<file path="src/rtl/stack_call_sequencer_if.sv">
// Stack memory port between the call/return sequencer and the stack RAM.
interface stack_call_sequencer_if #(
    parameter int unsigned SP_W = 20
) ();
    logic            mem_req;
    logic            mem_we;
    logic [SP_W-1:0] mem_addr;
    logic [15:0]     mem_wdata;
    logic [15:0]     mem_rdata;
    logic            mem_ack;

    // Sequencer side issues requests, memory side acknowledges.
    modport master (
        output mem_req, mem_we, mem_addr, mem_wdata,
        input  mem_rdata, mem_ack
    );

    modport slave (
        input  mem_req, mem_we, mem_addr, mem_wdata,
        output mem_rdata, mem_ack
    );
endinterface

</file>
<file path="src/rtl/stack_call_sequencer.sv">
// CALL / RET / RETI / interrupt-entry sequencer: saves and restores PC and flags
// through a 16-bit downward-growing stack, then redirects the PC.
module stack_call_sequencer #(
    parameter int unsigned     SP_W    = 20,
    parameter logic [SP_W-1:0] SP_INIT = SP_W'(20'hFFFFF),
    parameter logic [31:0]     INT_VEC = 32'h0000_0010
) (
    input  logic                     clk,
    input  logic                     rst_n,
    input  logic [4:0]               opcode,
    input  logic                     op_valid,
    input  logic                     kill,
    input  logic [31:0]              call_target,
    input  logic [31:0]              call_ret_pc,
    input  logic [31:0]              int_ret_pc,
    input  logic [2:0]               flags_in,
    input  logic                     int_req,
    stack_call_sequencer_if.master   mem,
    output logic                     stall,
    output logic                     flush,
    output logic                     pc_load,
    output logic [31:0]              pc_value,
    output logic                     flags_load,
    output logic [2:0]               flags_value,
    output logic                     int_ack,
    output logic                     int_en,
    output logic [SP_W-1:0]          sp
);
    localparam logic [4:0] OP_CALL = 5'd20;
    localparam logic [4:0] OP_RET  = 5'd21;
    localparam logic [4:0] OP_RETI = 5'd22;

    typedef enum logic [2:0] {
        S_IDLE, S_PUSH_F, S_PUSH_HI, S_PUSH_LO, S_POP_LO, S_POP_HI, S_POP_F, S_LOAD
    } state_e;

    typedef enum logic [1:0] { K_CALL, K_INT, K_RET, K_RETI } kind_e;

    state_e          state_q, state_d;
    kind_e           kind_q, kind_d;
    logic [SP_W-1:0] sp_q, sp_d;
    logic [31:0]     ret_q, ret_d;      // PC being pushed, or PC being popped
    logic [31:0]     tgt_q, tgt_d;
    logic [2:0]      flg_q, flg_d;      // flags being pushed, or flags being popped
    logic            int_en_q, int_en_d;

    logic            mem_req_q, mem_req_d;
    logic            mem_we_q, mem_we_d;
    logic [SP_W-1:0] mem_addr_q, mem_addr_d;
    logic [15:0]     mem_wdata_q, mem_wdata_d;
    logic            stall_q, stall_d;
    logic            flush_q, flush_d;
    logic            pc_load_q, pc_load_d;
    logic [31:0]     pc_value_q, pc_value_d;
    logic            flags_load_q, flags_load_d;
    logic [2:0]      flags_value_q, flags_value_d;
    logic            int_ack_q, int_ack_d;
    logic            is_push, is_pop, is_load;

    // Next-state, stack pointer and operand capture, then registered-output values
    // derived from the next state so every output changes on the same edge as state.
    always_comb begin
        state_d  = state_q;
        kind_d   = kind_q;
        sp_d     = sp_q;
        ret_d    = ret_q;
        tgt_d    = tgt_q;
        flg_d    = flg_q;
        int_en_d = int_en_q;

        case (state_q)
            S_IDLE: begin
                if (int_req && int_en_q) begin
                    state_d  = S_PUSH_F;
                    kind_d   = K_INT;
                    ret_d    = int_ret_pc;
                    tgt_d    = INT_VEC;
                    flg_d    = flags_in;
                    int_en_d = 1'b0;
                end else if (op_valid && !kill) begin
                    case (opcode)
                        OP_CALL: begin
                            state_d = S_PUSH_HI;
                            kind_d  = K_CALL;
                            ret_d   = call_ret_pc;
                            tgt_d   = call_target;
                        end
                        OP_RET: begin
                            state_d = S_POP_LO;
                            kind_d  = K_RET;
                        end
                        OP_RETI: begin
                            state_d = S_POP_LO;
                            kind_d  = K_RETI;
                        end
                        default: ;
                    endcase
                end
            end
            S_PUSH_F: begin
                if (mem.mem_ack) begin
                    sp_d    = sp_q - SP_W'(1);
                    state_d = S_PUSH_HI;
                end
            end
            S_PUSH_HI: begin
                if (mem.mem_ack) begin
                    sp_d    = sp_q - SP_W'(1);
                    state_d = S_PUSH_LO;
                end
            end
            S_PUSH_LO: begin
                if (mem.mem_ack) begin
                    sp_d    = sp_q - SP_W'(1);
                    state_d = S_LOAD;
                end
            end
            S_POP_LO: begin
                if (mem.mem_ack) begin
                    sp_d        = sp_q + SP_W'(1);
                    ret_d[15:0] = mem.mem_rdata;
                    state_d     = S_POP_HI;
                end
            end
            S_POP_HI: begin
                if (mem.mem_ack) begin
                    sp_d         = sp_q + SP_W'(1);
                    ret_d[31:16] = mem.mem_rdata;
                    state_d      = (kind_q == K_RETI) ? S_POP_F : S_LOAD;
                end
            end
            S_POP_F: begin
                if (mem.mem_ack) begin
                    sp_d    = sp_q + SP_W'(1);
                    flg_d   = mem.mem_rdata[2:0];
                    state_d = S_LOAD;
                end
            end
            S_LOAD: begin
                state_d = S_IDLE;
                if (kind_q == K_RETI) begin
                    int_en_d = 1'b1;
                end
            end
            default: state_d = S_IDLE;
        endcase

        is_push = (state_d == S_PUSH_F) || (state_d == S_PUSH_HI) || (state_d == S_PUSH_LO);
        is_pop  = (state_d == S_POP_LO) || (state_d == S_POP_HI) || (state_d == S_POP_F);
        is_load = (state_d == S_LOAD);

        mem_req_d  = is_push || is_pop;
        mem_we_d   = is_push;
        mem_addr_d = is_pop ? (sp_d + SP_W'(1)) : sp_d;
        case (state_d)
            S_PUSH_F:  mem_wdata_d = {13'b0, flg_d};
            S_PUSH_HI: mem_wdata_d = ret_d[31:16];
            S_PUSH_LO: mem_wdata_d = ret_d[15:0];
            default:   mem_wdata_d = 16'h0000;
        endcase

        stall_d       = (state_d != S_IDLE);
        pc_load_d     = is_load;
        flush_d       = is_load;
        pc_value_d    = pc_value_q;
        if (is_load) begin
            pc_value_d = ((kind_d == K_CALL) || (kind_d == K_INT)) ? tgt_d : ret_d;
        end
        flags_load_d  = is_load && (kind_d == K_RETI);
        flags_value_d = flags_load_d ? flg_d : flags_value_q;
        int_ack_d     = is_load && (kind_d == K_INT);
    end

    // State, datapath and output registers; reset abandons any access in flight.
    always_ff @(posedge clk or negedge rst_n) begin
        if (!rst_n) begin
            state_q       <= S_IDLE;
            kind_q        <= K_CALL;
            sp_q          <= SP_INIT;
            ret_q         <= 32'h0;
            tgt_q         <= 32'h0;
            flg_q         <= 3'b000;
            int_en_q      <= 1'b1;
            mem_req_q     <= 1'b0;
            mem_we_q      <= 1'b0;
            mem_addr_q    <= '0;
            mem_wdata_q   <= 16'h0000;
            stall_q       <= 1'b0;
            flush_q       <= 1'b0;
            pc_load_q     <= 1'b0;
            pc_value_q    <= 32'h0;
            flags_load_q  <= 1'b0;
            flags_value_q <= 3'b000;
            int_ack_q     <= 1'b0;
        end else begin
            state_q       <= state_d;
            kind_q        <= kind_d;
            sp_q          <= sp_d;
            ret_q         <= ret_d;
            tgt_q         <= tgt_d;
            flg_q         <= flg_d;
            int_en_q      <= int_en_d;
            mem_req_q     <= mem_req_d;
            mem_we_q      <= mem_we_d;
            mem_addr_q    <= mem_addr_d;
            mem_wdata_q   <= mem_wdata_d;
            stall_q       <= stall_d;
            flush_q       <= flush_d;
            pc_load_q     <= pc_load_d;
            pc_value_q    <= pc_value_d;
            flags_load_q  <= flags_load_d;
            flags_value_q <= flags_value_d;
            int_ack_q     <= int_ack_d;
        end
    end

    assign mem.mem_req   = mem_req_q;
    assign mem.mem_we    = mem_we_q;
    assign mem.mem_addr  = mem_addr_q;
    assign mem.mem_wdata = mem_wdata_q;
    assign stall         = stall_q;
    assign flush         = flush_q;
    assign pc_load       = pc_load_q;
    assign pc_value      = pc_value_q;
    assign flags_load    = flags_load_q;
    assign flags_value   = flags_value_q;
    assign int_ack       = int_ack_q;
    assign int_en        = int_en_q;
    assign sp            = sp_q;
endmodule

</file>
<file path="src/flat_wrapper.sv">
// flat-port wrapper written by rule: the top's interface ports become plain ports
module stack_call_sequencer_flat 
#(
    parameter int unsigned     SP_W    = 20,
    parameter logic [SP_W-1:0] SP_INIT = SP_W'(20'hFFFFF),
    parameter logic [31:0]     INT_VEC = 32'h0000_0010
)
  (clk, rst_n, opcode, op_valid, kill, call_target, call_ret_pc, int_ret_pc, flags_in, int_req, stall, flush, pc_load, pc_value, flags_load, flags_value, int_ack, int_en, sp, mem_mem_req, mem_mem_we, mem_mem_addr, mem_mem_wdata, mem_mem_rdata, mem_mem_ack);
  stack_call_sequencer_if #(.SP_W(SP_W)) mem_i ();
  input  logic clk;
  input  logic rst_n;
  input  logic [4:0] opcode;
  input  logic op_valid;
  input  logic kill;
  input  logic [31:0] call_target;
  input  logic [31:0] call_ret_pc;
  input  logic [31:0] int_ret_pc;
  input  logic [2:0] flags_in;
  input  logic int_req;
  output logic stall;
  output logic flush;
  output logic pc_load;
  output logic [31:0] pc_value;
  output logic flags_load;
  output logic [2:0] flags_value;
  output logic int_ack;
  output logic int_en;
  output logic [SP_W-1:0] sp;
  output wire logic [$bits(mem_i.mem_req)-1:0] mem_mem_req;
  output wire logic [$bits(mem_i.mem_we)-1:0] mem_mem_we;
  output wire logic [$bits(mem_i.mem_addr)-1:0] mem_mem_addr;
  output wire logic [$bits(mem_i.mem_wdata)-1:0] mem_mem_wdata;
  input wire logic [$bits(mem_i.mem_rdata)-1:0] mem_mem_rdata;
  input wire logic [$bits(mem_i.mem_ack)-1:0] mem_mem_ack;
  assign mem_mem_req = mem_i.mem_req;
  assign mem_mem_we = mem_i.mem_we;
  assign mem_mem_addr = mem_i.mem_addr;
  assign mem_mem_wdata = mem_i.mem_wdata;
  assign mem_i.mem_rdata = mem_mem_rdata;
  assign mem_i.mem_ack = mem_mem_ack;
  stack_call_sequencer #(.SP_W(SP_W), .SP_INIT(SP_INIT), .INT_VEC(INT_VEC)) u_core (.clk(clk), .rst_n(rst_n), .opcode(opcode), .op_valid(op_valid), .kill(kill), .call_target(call_target), .call_ret_pc(call_ret_pc), .int_ret_pc(int_ret_pc), .flags_in(flags_in), .int_req(int_req), .mem(mem_i), .stall(stall), .flush(flush), .pc_load(pc_load), .pc_value(pc_value), .flags_load(flags_load), .flags_value(flags_value), .int_ack(int_ack), .int_en(int_en), .sp(sp));
endmodule
</file>
<file path="config.mk">
export PLATFORM = asap7
export DESIGN_NAME = stack_call_sequencer_flat
export DESIGN_NICKNAME = d
export VERILOG_FILES = /design/src/rtl/stack_call_sequencer_if.sv /design/src/rtl/stack_call_sequencer.sv /design/src/flat_wrapper.sv
export SDC_FILE = /design/constraint.sdc
export NUM_CORES = 1
export LEC_CHECK = 0
export ABC_AREA = 1
export BUFFER_PORTS_ARGS = -buffer_cell BUFx4_ASAP7_75t_R
export CAP_MARGIN = 5
export CORE_MARGIN = 2
export CORE_UTILIZATION = 55
export CORNER = BC
export DETAILED_ROUTE_END_ITERATION = 10
export PLACE_DENSITY = 0.82
export RECOVER_POWER = 50
export SETUP_SLACK_MARGIN = 10.0
export SLEW_MARGIN = 15
export SYNTH_ARGS = -nofsm -noshare
export SYNTH_HDL_FRONTEND = slang
export SYNTH_SLANG_ARGS = --single-unit
</file>
<file path="constraint.sdc">
# times in ps, capacitances in fF
create_clock -name clk -period 575 [get_ports clk]
set_input_delay 28.75 -clock clk [delete_from_list [all_inputs] [get_ports clk]]
set_output_delay 28.75 -clock clk [all_outputs]
set_load 2 [all_outputs]
</file>
==> results of run 1 <==
==> power groups by stage <==
stage	Sequential (mW)	Combinational, mW	Clock, mW
floorplan	0.700	1.09	0
global placement	0.762	1.31	0
detailed placement	0.763	1.33	0
CTS	0.755	1.36	0.394
global route	0.765	1.42	0.409
finish	0.757	1.36	0.394
==> through the flow <==
stage	util, %	worst slack (ps)
finish	71.3	135
global route	71.3	121
CTS	71.2	153
detailed placement	66.1	152
global placement	66.0	163
floorplan	-	295
==> critical path, stage by stage (launching register included) <==
cell and delay, ps:
DFFASRHQNx1 66, NAND2x2 30, NOR2x2 29, AND2x4 35, INVx1 14, AND2x2 16
BUFx3 40, AO21x1 27, INVx2 67, AO21x1 46, OAI22x1 13
==> how the worst max path moves through the flow <==
stage               depth (start not counted)                       to               from  slack (ps)
floorplan                                  12  u_core.mem.mem_addr[17]       u_core.sp[2]         295
global placement                           10       u_core.pc_value[3]  u_core.state_q[1]         163
detailed placement                         10      u_core.pc_value[31]  u_core.state_q[1]         152
CTS                                        10      u_core.pc_value[31]  u_core.state_q[1]         153
global route                               10      u_core.pc_value[12]  u_core.state_q[1]         121
finish                                     10      u_core.pc_value[12]  u_core.state_q[1]         135
==> registers in the layout, indices dropped and copies added (netlist names) <==
register              cells
u_core.flags_load         1
u_core.flags_value        3
u_core.flg_q              3
u_core.flush              1
u_core.int_ack            1
u_core.int_en             1
u_core.kind_q             2
u_core.mem.mem_addr      20
u_core.mem.mem_req        1
u_core.mem.mem_wdata     16
u_core.mem.mem_we         1
u_core.pc_value          32
u_core.ret_q             32
u_core.sp                20
u_core.stall              1
u_core.state_q            3
u_core.tgt_q             32
==> cell families after synthesis <==
group                  Yosys count  share of synthesized area, %
AO/OA/AOI/OAI                  265                          21.0
XOR/XNOR                        17                          1.77
buffers and inverters          355                          12.4
flip-flops                     170                          41.5
other                            1                        0.0281
AND/OR/NAND/NOR                343                          23.3
==> per-layer routing <==
metal,vias up,wire [µm]
M1,4364,-
M2,6532,1360
M3,1120,1920
M4,169,629
M5,2,194
M6,0,0
M7,-,0
==> cells in the final DEF (no fill, tap or decap), drive strengths merged, types with 22 or more instances in the layout <==
cell type / instances
BUF: 357
INV: 265
DFFASRHQN: 170
TIEHI: 170
NOR2: 139
NAND2: 101
AO21: 49
NAND3: 41
AOI22: 36
AO221: 35
AO32: 33
OAI22: 32
OAI21: 31
AOI21: 27
AND3: 22
==> area by class of cell <==
class | instances | area share, %
multi-input cells | 625 | 36.5
flip-flops and latches | 170 | 32.8
repair buffers | 339 | 16.0
inverters | 258 | 5.87
tie cells | 170 | 3.78
well taps | 122 | 1.81
clock buffers | 18 | 1.80
clock inverters | 14 | 1.51
==> timing repair <==
action / CTS / global route
hold endpoints to repair: 106 / 5
resized for setup: 0 / 0
hold buffers: 105 / 5
==> results by group, run 1 <==
Finish
  • Post-route insts no fill: 1,716
  • Final net count: 1,707
  • Final Cell Area: 197 µm²
  • Register area: 64.4 µm²
  • Antenna Cells: 0
  • Area of the multi-input gates: 71.7 µm²
  • Share of layout cells above drive strength 1: 28.9%
  • Synth-to-Final Area Change: 26.5%
  • Filler instances: 1,323

Die
  • Die H: 20.8 µm
  • # rows: 61
  • Die area: 433 µm²
  • Initial Utilization: 56.4%
  • Die X: 20.8 µm
  • Ports: 225
  • Core area: 276 µm²

Synth
  • Yosys top cell area share: 41.5%
  • Synth Instances: 1,151
  • Synth top area cells: DFFASRHQNx1, NOR2x1, INVx1
  • Leading area contributor after synthesis: DFFASRHQNx1
  • Sequential-to-total area share from yosys stat: 41.5%
  • Synthesized flop and latch total: 170
  • Yosys warnings: 1
  • Cell with the most instances after synthesis: INVx1
  • Post-Syn Area per Cell: 0.135 µm²
  • Synth cell count leaders: INVx1, DFFASRHQNx1, NOR2x1, NAND2x1, BUFx2
  • Post-synth ARST share: 100%
  • Post-synth cell types: 37
  • Ys flop type: DFFASRHQNx1
  • Cell Area, Synth: 155 µm²

Setup path
  • Worst EP required: 621 ps
  • Reg2reg start: u_core.state_q[1]
  • CP Launch Type: register
  • CP endpoint kind: register
  • CP max FO: 65
  • Critical Path AT: 486 ps
  • Reg2Reg Depth: 10
  • Reg2reg end: u_core.pc_value[12]
  • R2r setup slk: 135 ps
  • WS Path Type: register to register

Timing
  • Worst Tran Pin Value: 321 ps
  • Fin Hold WS: 4.75 ps
  • Slew headroom: -0.431%
  • Skew final: 5.59 ps
  • Period utilisation layout: 76.6%
  • Post-route minimum period: 440 ps
  • Unrepaired setup endpoints after global routing: false
  • Max Clock Freq: 2270 MHz
  • Final TNS setup: 0 ps
  • Setup-failing EPs final: 0
  • Final Hold Fails: 0
  • Final slew viol count: 9

Place
  • HPWL after DPL: 3080 µm
  • Port Buffers: 224
  • Placer Congestion: 0.606
  • Placed Cells incl. Taps: 1,574
  • Placed inst area: 182 µm²

Power and ir drop
  • NetSw: 1.15 mW
  • Pwr per Cell Area: 12,800 nW/µm²
  • Seq pwr share: 30.1%
  • Leakage: 98.8 nW
  • Combinational share of power: 54.2%
  • Final total power: 2.51 mW
  • IR Drop Worst-Case VDD: 4170 µV
  • Clock power share: 15.7%
  • Internal Pwr Total: 1.37 mW
  • Switching Share: 45.6%

Status
  • Failing checks: slew limit
  • Outcome: finished with violations

Clock network
  • Clock transition at path regs: 14 ps
  • CTS sink cnt: 170
  • Clock Latency Late Sink: 64 ps
  • Num CTS Buffers: 17
  • TritonCTS clock tree: built
  • CTS max path bufs: 2
  • Maximum level of the CTS H-tree: 4
  • CTS root buf: BUFx4
  • Post-CTS setup buffer count: 0

Global route
  • Gr ovfl total: 0
  • Routing usage on M2: 26.0%
  • Overall routing resource usage: 11.2%
  • M3 Use GR: 22.0%
  • Top Usage Layer GRT: M2
  • Vias in the first global route: 10.9k
  • M4 usage: 3.66%
  • First-pass GRT wire length: 6140 µm
  • Largest net degree at the start of global routing: 97

Worst hold path
  • Worst Hold End: u_core.ret_q[27]
  • HP Class: primary input to register
  • Critical hold path startpoint: call_ret_pc[27]
  • Worst hold path depth: 3

Routing
  • Residual DRC count: 0
  • Post-Route WL: 4100 µm
  • Routed length per instance: 2.39 µm
  • Drt pass-1 iters: 4
  • DRT antenna net count: 0
  • Vias: 12.2k
  • 1st-iter DRT viols: 382
  • Vias per cell: 7.10

Flow run
  • Max-cap violations: 0
Note: power is estimated with default switching activity, not from simulation.
==> inputs of run 2 (changes only) <==
- clock period: 575 -> 440 ps (I/O delays scaled with it)
==> run 2 against run 1 <==
The run now ends clean; sequential cell count is the same; cell count up 4.3%; clock power is 35% higher; sequential share of layout area decreased by 0.79 points; global-route usage up 0.59 points; sequential power rose by 31%; final area is 2.5% higher; worst hold slack got worse by 3.3 ps; clock-buffer cell count is 2 higher; combinational power rose by 35%; critical endpoint is now u_core.pc_value[13].
==> results by group, run 2 (synthesized netlist as in run 1, its figures left out) <==
Status
  • Outcome: finished, final reports clean

Power and ir drop
  • Leakage: 104 nW
  • IR Drop Worst-Case VDD: 5930 µV
  • Pwr per Cell Area: 16,600 nW/µm²
  • Final total power: 3.35 mW

Timing
  • Max Clock Freq: 2790 MHz
  • Fin Hold WS: 1.44 ps
  • Final Hold Fails: 0
  • Unrepaired setup endpoints after global routing: false
  • Period utilisation layout: 81.3%
  • Final slew viol count: 0
  • Slew headroom: 8.49%
  • Final TNS setup: 0 ps
  • Skew final: 8.92 ps
  • Worst Tran Pin Value: 293 ps
  • Setup-failing EPs final: 0
  • Final WS setup: 82.1 ps
  • Post-route minimum period: 358 ps

Clock network
  • Post-CTS setup buffer count: 0
  • CTS resizes: 0
  • TritonCTS clock tree: built
  • Maximum level of the CTS H-tree: 4
  • Hold bufs inserted after CTS: 168
  • Clock transition at path regs: 14 ps
  • Num CTS Buffers: 17
  • CTS root buf: BUFx4
  • CTS sink cnt: 170
  • Clock Latency Late Sink: 67 ps
  • CTS max path bufs: 2

Setup path
  • CP Cell Sequence: NAND2x2 -> NOR2x2 -> AND2x4 -> INVx1 -> AND2x2 -> AO21x1 -> INVx2 -> BUFx6f -> AO21x1 -> OAI22x1
  • CP Launch Type: register
  • WP depth: 10
  • Critical Path AT: 406 ps
  • CP delay by family, top: simple AND/OR/NAND/NOR gates
  • CP max FO: 56
  • Crit path max-delay cell type: DFFASRHQNx1
  • Worst EP required: 488 ps
  • WS Path Type: register to register
  • Critical path buffers and inverters: 3
  • CP endpoint kind: register
  • Largest stage delay, worst path: 69 ps
  • Reg2Reg Depth: 10
  • Crit-path most repeated cell: AO21x1

Routing
  • Drt pass-1 iters: 4
  • Post-Route WL: 4330 µm
  • M2 WL: 1390 µm
  • Vias per cell: 7.03
  • 1st-iter DRT viols: 337
  • Routed length per instance: 2.42 µm
  • M4 Routed Length: 671 µm
  • DRT antenna net count: 0
  • Vias: 12.6k
  • Residual DRC count: 0
  • WL M3: 2070 µm

Worst hold path
  • HP Class: primary input to register
  • Worst hold path depth: 5

Die
  • Die area: 433 µm²
  • Die X: 20.8 µm
  • Ports: 225
  • Die H: 20.8 µm
  • Core area: 276 µm²
  • # rows: 61
  • Initial Utilization: 56.4%

Global route
  • Routing usage on M2: 26.9%
  • Top Usage Layer GRT: M2
  • Vias in the first global route: 11.4k
  • First-pass GRT wire length: 6500 µm
  • M4 usage: 4.20%
  • M3 Use GR: 23.4%
  • Overall routing resource usage: 11.8%
  • Largest net degree at the start of global routing: 68
  • Gr ovfl total: 0

Place
  • Placer Congestion: 0.603
  • Placed Cells incl. Taps: 1,578
  • HPWL after DPL: 3160 µm
  • Pre-CTS setup slack: 98.0 ps
  • Placed inst area: 182 µm²
  • Port Buffers: 224

Finish
  • Commonest non-fill, non-tap cells in the layout: INVx1, BUFx4, BUFx2, DFFASRHQNx1, TIEHIx1
  • Post-route insts no fill: 1,789
  • Share of layout cells above drive strength 1: 32.0%
  • Most common cell after layout, fill and taps aside: INVx1
  • Filler instances: 1,284
  • Final design utilization: 73.1%
  • Synth-to-Final Area Change: 29.6%
  • Antenna Cells: 0
  • Final Cell Area: 201 µm²
  • Final net count: 1,780

Flow run
  • Max-cap violations: 0
run 2: cell types whose count changed in the layout (fill, tap and decap cells not counted):
cell,delta
BUFx12,+1
BUFx2,+70
BUFx6f,+2
CKINVDCx8,-1
BUFx3,+2
CKINVDCx6p67,-2
INVx5,+2
INVx3,+1
INVx4,-2
run 2: worst paths after layout:
| kind | slack [ps] | start | to |
|---|---|---|---|
| max | 82 | u_core.state_q[0] | u_core.pc_value[13] |
| min | 1 | call_target[16] | u_core.tgt_q[16] |
| max reg2reg | 82 | u_core.state_q[0] | u_core.pc_value[13] |
| min reg2reg | 39 | u_core.pc_value[11] | u_core.pc_value[11] |
| max in group asynchronous | 248 | rst_n | u_core.sp[0] |
| min in group asynchronous | 21 | rst_n | u_core.sp[15] |
run 2: final cells by class:
| class | instances | area [µm²] | share of cell area (%) |
|---|---|---|---|
| multi-input combinational | 625 | 71.7 | 35.6 |
| sequential | 170 | 64.4 | 32.0 |
| timing repair buffer | 412 | 36.8 | 18.2 |
| inverter | 258 | 11.5 | 5.73 |
| tie | 170 | 7.44 | 3.69 |
| clock buffer | 20 | 4.01 | 1.99 |
| tap | 122 | 3.56 | 1.77 |
| clock inverter | 12 | 2.06 | 1.02 |
run 2: power breakdown:
group,switching [mW],internal [mW]
Combinational,1.08,0.749
Clock,0.253,0.277
Sequential,0.183,0.807
Total,1.51,1.83
run 2: routing by layer:
metal	part of all wire [%]	vias up
M2	32	6684
M1	-	4508
M5	4.3	2
M7	0.092	-
M6	0	2
M4	16	171
M3	48	1218
run 2: tightest hold or removal path, cell delays in order:
cell and delay [ps]:
BUFx2 11, BUFx4 17, BUFx2 14, AOI22x1 10
INVx1 6
==> inputs of run 3 (changes only) <==
- clock period: 440 -> 340 ps (I/O delays scaled with it)
==> run 3 against run 2 <==
Utilization rose by 1.6 points; worst hold slack improved by 0.84 ps; power is 31% higher; clock power is 25% higher; final area increased by 2.3%; sequential cell count unchanged; clock-buffer cell count decreased by 2; die area did not move; routed wire length up 2.1%; first-iteration DRC count up 13%.
==> results by group, run 3 (synthesized netlist as in run 1, its figures left out) <==
Power and ir drop
  • Leakage: 108 nW
  • Switching Share: 45.4%
  • Combinational share of power: 56.1%
  • Internal Pwr Total: 2.39 mW
  • Seq pwr share: 28.7%
  • Pwr per Cell Area: 21,300 nW/µm²
  • Clock power share: 15.1%
  • IR Drop Worst-Case VDD: 7650 µV
  • Final total power: 4.39 mW
  • NetSw: 1.99 mW

Place
  • Port Buffers: 224
  • Placer Congestion: 0.612
  • HPWL after DPL: 3110 µm

Timing
  • Setup-failing EPs final: 0
  • Slew headroom: 45.9%
  • Final Hold Fails: 0
  • Max Clock Freq: 3100 MHz
  • Unrepaired setup endpoints after global routing: false
  • Period utilisation layout: 94.9%
  • Final TNS setup: 0 ps
  • Final slew viol count: 0
  • Post-route minimum period: 323 ps
  • Skew final: 6.54 ps
  • Worst Tran Pin Value: 173 ps

Setup path
  • CP delay by family, top: simple AND/OR/NAND/NOR gates
  • Critical path buffers and inverters: 2
  • CP Cell Sequence: BUFx3 -> NOR2x1 -> NOR2x1 -> BUFx3 -> NOR2x1 -> AOI21x1 -> NAND2x2 -> NAND2x1 -> NOR2x1 -> NAND2x2 -> NOR2x1 -> NAND2x1 -> XOR2x2
  • Largest stage delay, worst path: 53 ps
  • WS Path Type: register to register
  • CP endpoint kind: register
  • CP Launch Type: register
  • Crit-path most repeated cell: NOR2x1
  • Worst EP required: 388 ps
  • Crit path max-delay cell type: DFFASRHQNx1
  • CP max FO: 17
  • Critical Path AT: 371 ps

Die
  • Die area: 433 µm²
  • Core area: 276 µm²
  • Initial Utilization: 56.4%
  • Die X: 20.8 µm
  • Ports: 225
  • Die H: 20.8 µm
  • # rows: 61

Routing
  • Residual DRC count: 0
  • DRT antenna net count: 0
  • Drt pass-1 iters: 6
  • Routed length per instance: 2.40 µm
  • Vias per cell: 7.04
  • Post-Route WL: 4410 µm
  • 1st-iter DRT viols: 381
  • Vias: 12.9k

Finish
  • Final net count: 1,830
  • Share of layout cells above drive strength 1: 34.0%
  • Commonest non-fill, non-tap cells in the layout: INVx1, BUFx4, BUFx2, DFFASRHQNx1, TIEHIx1
  • Filler instances: 1,210
  • Final design utilization: 74.7%
  • Synth-to-Final Area Change: 32.5%
  • Most common cell after layout, fill and taps aside: INVx1
  • Antenna Cells: 0

Clock network
  • CTS root buf: BUFx4
  • TritonCTS clock tree: built
  • CTS max path bufs: 2
  • CTS sink cnt: 170
  • Clock transition at path regs: 16 ps
  • Clock Latency Late Sink: 67 ps
  • Num CTS Buffers: 17
  • Maximum level of the CTS H-tree: 4

Global route
  • First-pass GRT wire length: 6670 µm
  • Overall routing resource usage: 12.1%
  • Vias in the first global route: 11.7k
  • Gr ovfl total: 0
  • Largest net degree at the start of global routing: 46

Worst hold path
  • HP Class: primary input to register

Status
  • Outcome: finished, final reports clean

Flow run
  • Max-cap violations: 0
-- run 3: timing repair --
action                                 4_1_cts  5_1_grt
setup buffers                                0        9
hold buffers                               208        1
setup endpoints to repair                    0        9
resized for setup                            0        0
endpoints found under the hold margin      168        1
-- run 3: final cells by class --
| cell class | count | area, µm² | share of cell area [%] |
|---|---|---|---|
| Multi-Input combinational cell | 625 | 71.7 | 34.8 |
| Sequential cell | 170 | 64.4 | 31.3 |
| Timing Repair Buffer | 462 | 40.9 | 19.8 |
| Inverter | 258 | 11.5 | 5.61 |
| Tie cell | 170 | 7.44 | 3.61 |
| Tap cell | 122 | 3.56 | 1.73 |
| Clock buffer | 18 | 3.54 | 1.72 |
| Clock inverter | 14 | 2.96 | 1.44 |
-- run 3: final timing paths --
path,start,endpoint,slack [ps],cells after the start
max,u_core.state_q[1],u_core.mem.mem_addr[10],17,13
min,int_ret_pc[31],u_core.ret_q[31],2,4
max reg2reg,u_core.state_q[1],u_core.mem.mem_addr[10],17,13
min reg2reg,u_core.pc_value[0],u_core.pc_value[0],40,1
max in group asynchronous,rst_n,u_core.mem.mem_addr[19],211,5
min in group asynchronous,rst_n,u_core.sp[18],19,4
-- run 3: power by group through the flow --
| stage | Sequential [mW] | Combinational (mW) | Clock, mW |
|---|---|---|---|
| floorplan | 1.18 | 1.85 | 0 |
| global placement | 1.27 | 2.25 | 0 |
| detailed placement | 1.28 | 2.27 | 0 |
| CTS | 1.26 | 2.41 | 0.662 |
| global route | 1.27 | 2.55 | 0.688 |
| finish | 1.26 | 2.46 | 0.663 |
-- run 3: through the flow --
| step | hold slack [ps] | setup WS [ps] | instances | cell area (µm²) |
|---|---|---|---|---|
| floorplan | -8.79 | 59.8 | 1320 | 163 |
| global placement | 37.5 | 25.5 | 1589 | 184 |
| detailed placement | 37.4 | 18.3 | 1589 | 184 |
| CTS | 0.338 | 14.1 | 1829 | 205 |
| global route | 0.634 | 9.52 | 1839 | 206 |
| finish | 2.27 | 17.5 | 1839 | 206 |
-- run 3: metal layers --
metal / share of wire [%] / wire [µm] / vias up / track usage [%]
M7: 0 / 0 / - / 0
M1: - / - / 4610 / -
M3: 47 / 2080 / 1342 / 23.5
M6: 0.023 / 1 / 0 / 0
M2: 31 / 1380 / 6774 / 27.7
M4: 17 / 729 / 214 / 4.16
M5: 5.0 / 219 / 8 / 3.94
-- run 3: worst register-to-register path, stage by stage, from the launching register on --
cell         delay, ps
DFFASRHQNx1         53
BUFx3               18
NOR2x1              12
NOR2x1              24
BUFx3               37
NOR2x1              21
AOI21x1             14
NAND2x2             12
NAND2x1             20
NOR2x1              20
NAND2x2             22
NOR2x1              19
NAND2x1             12
XOR2x2              24
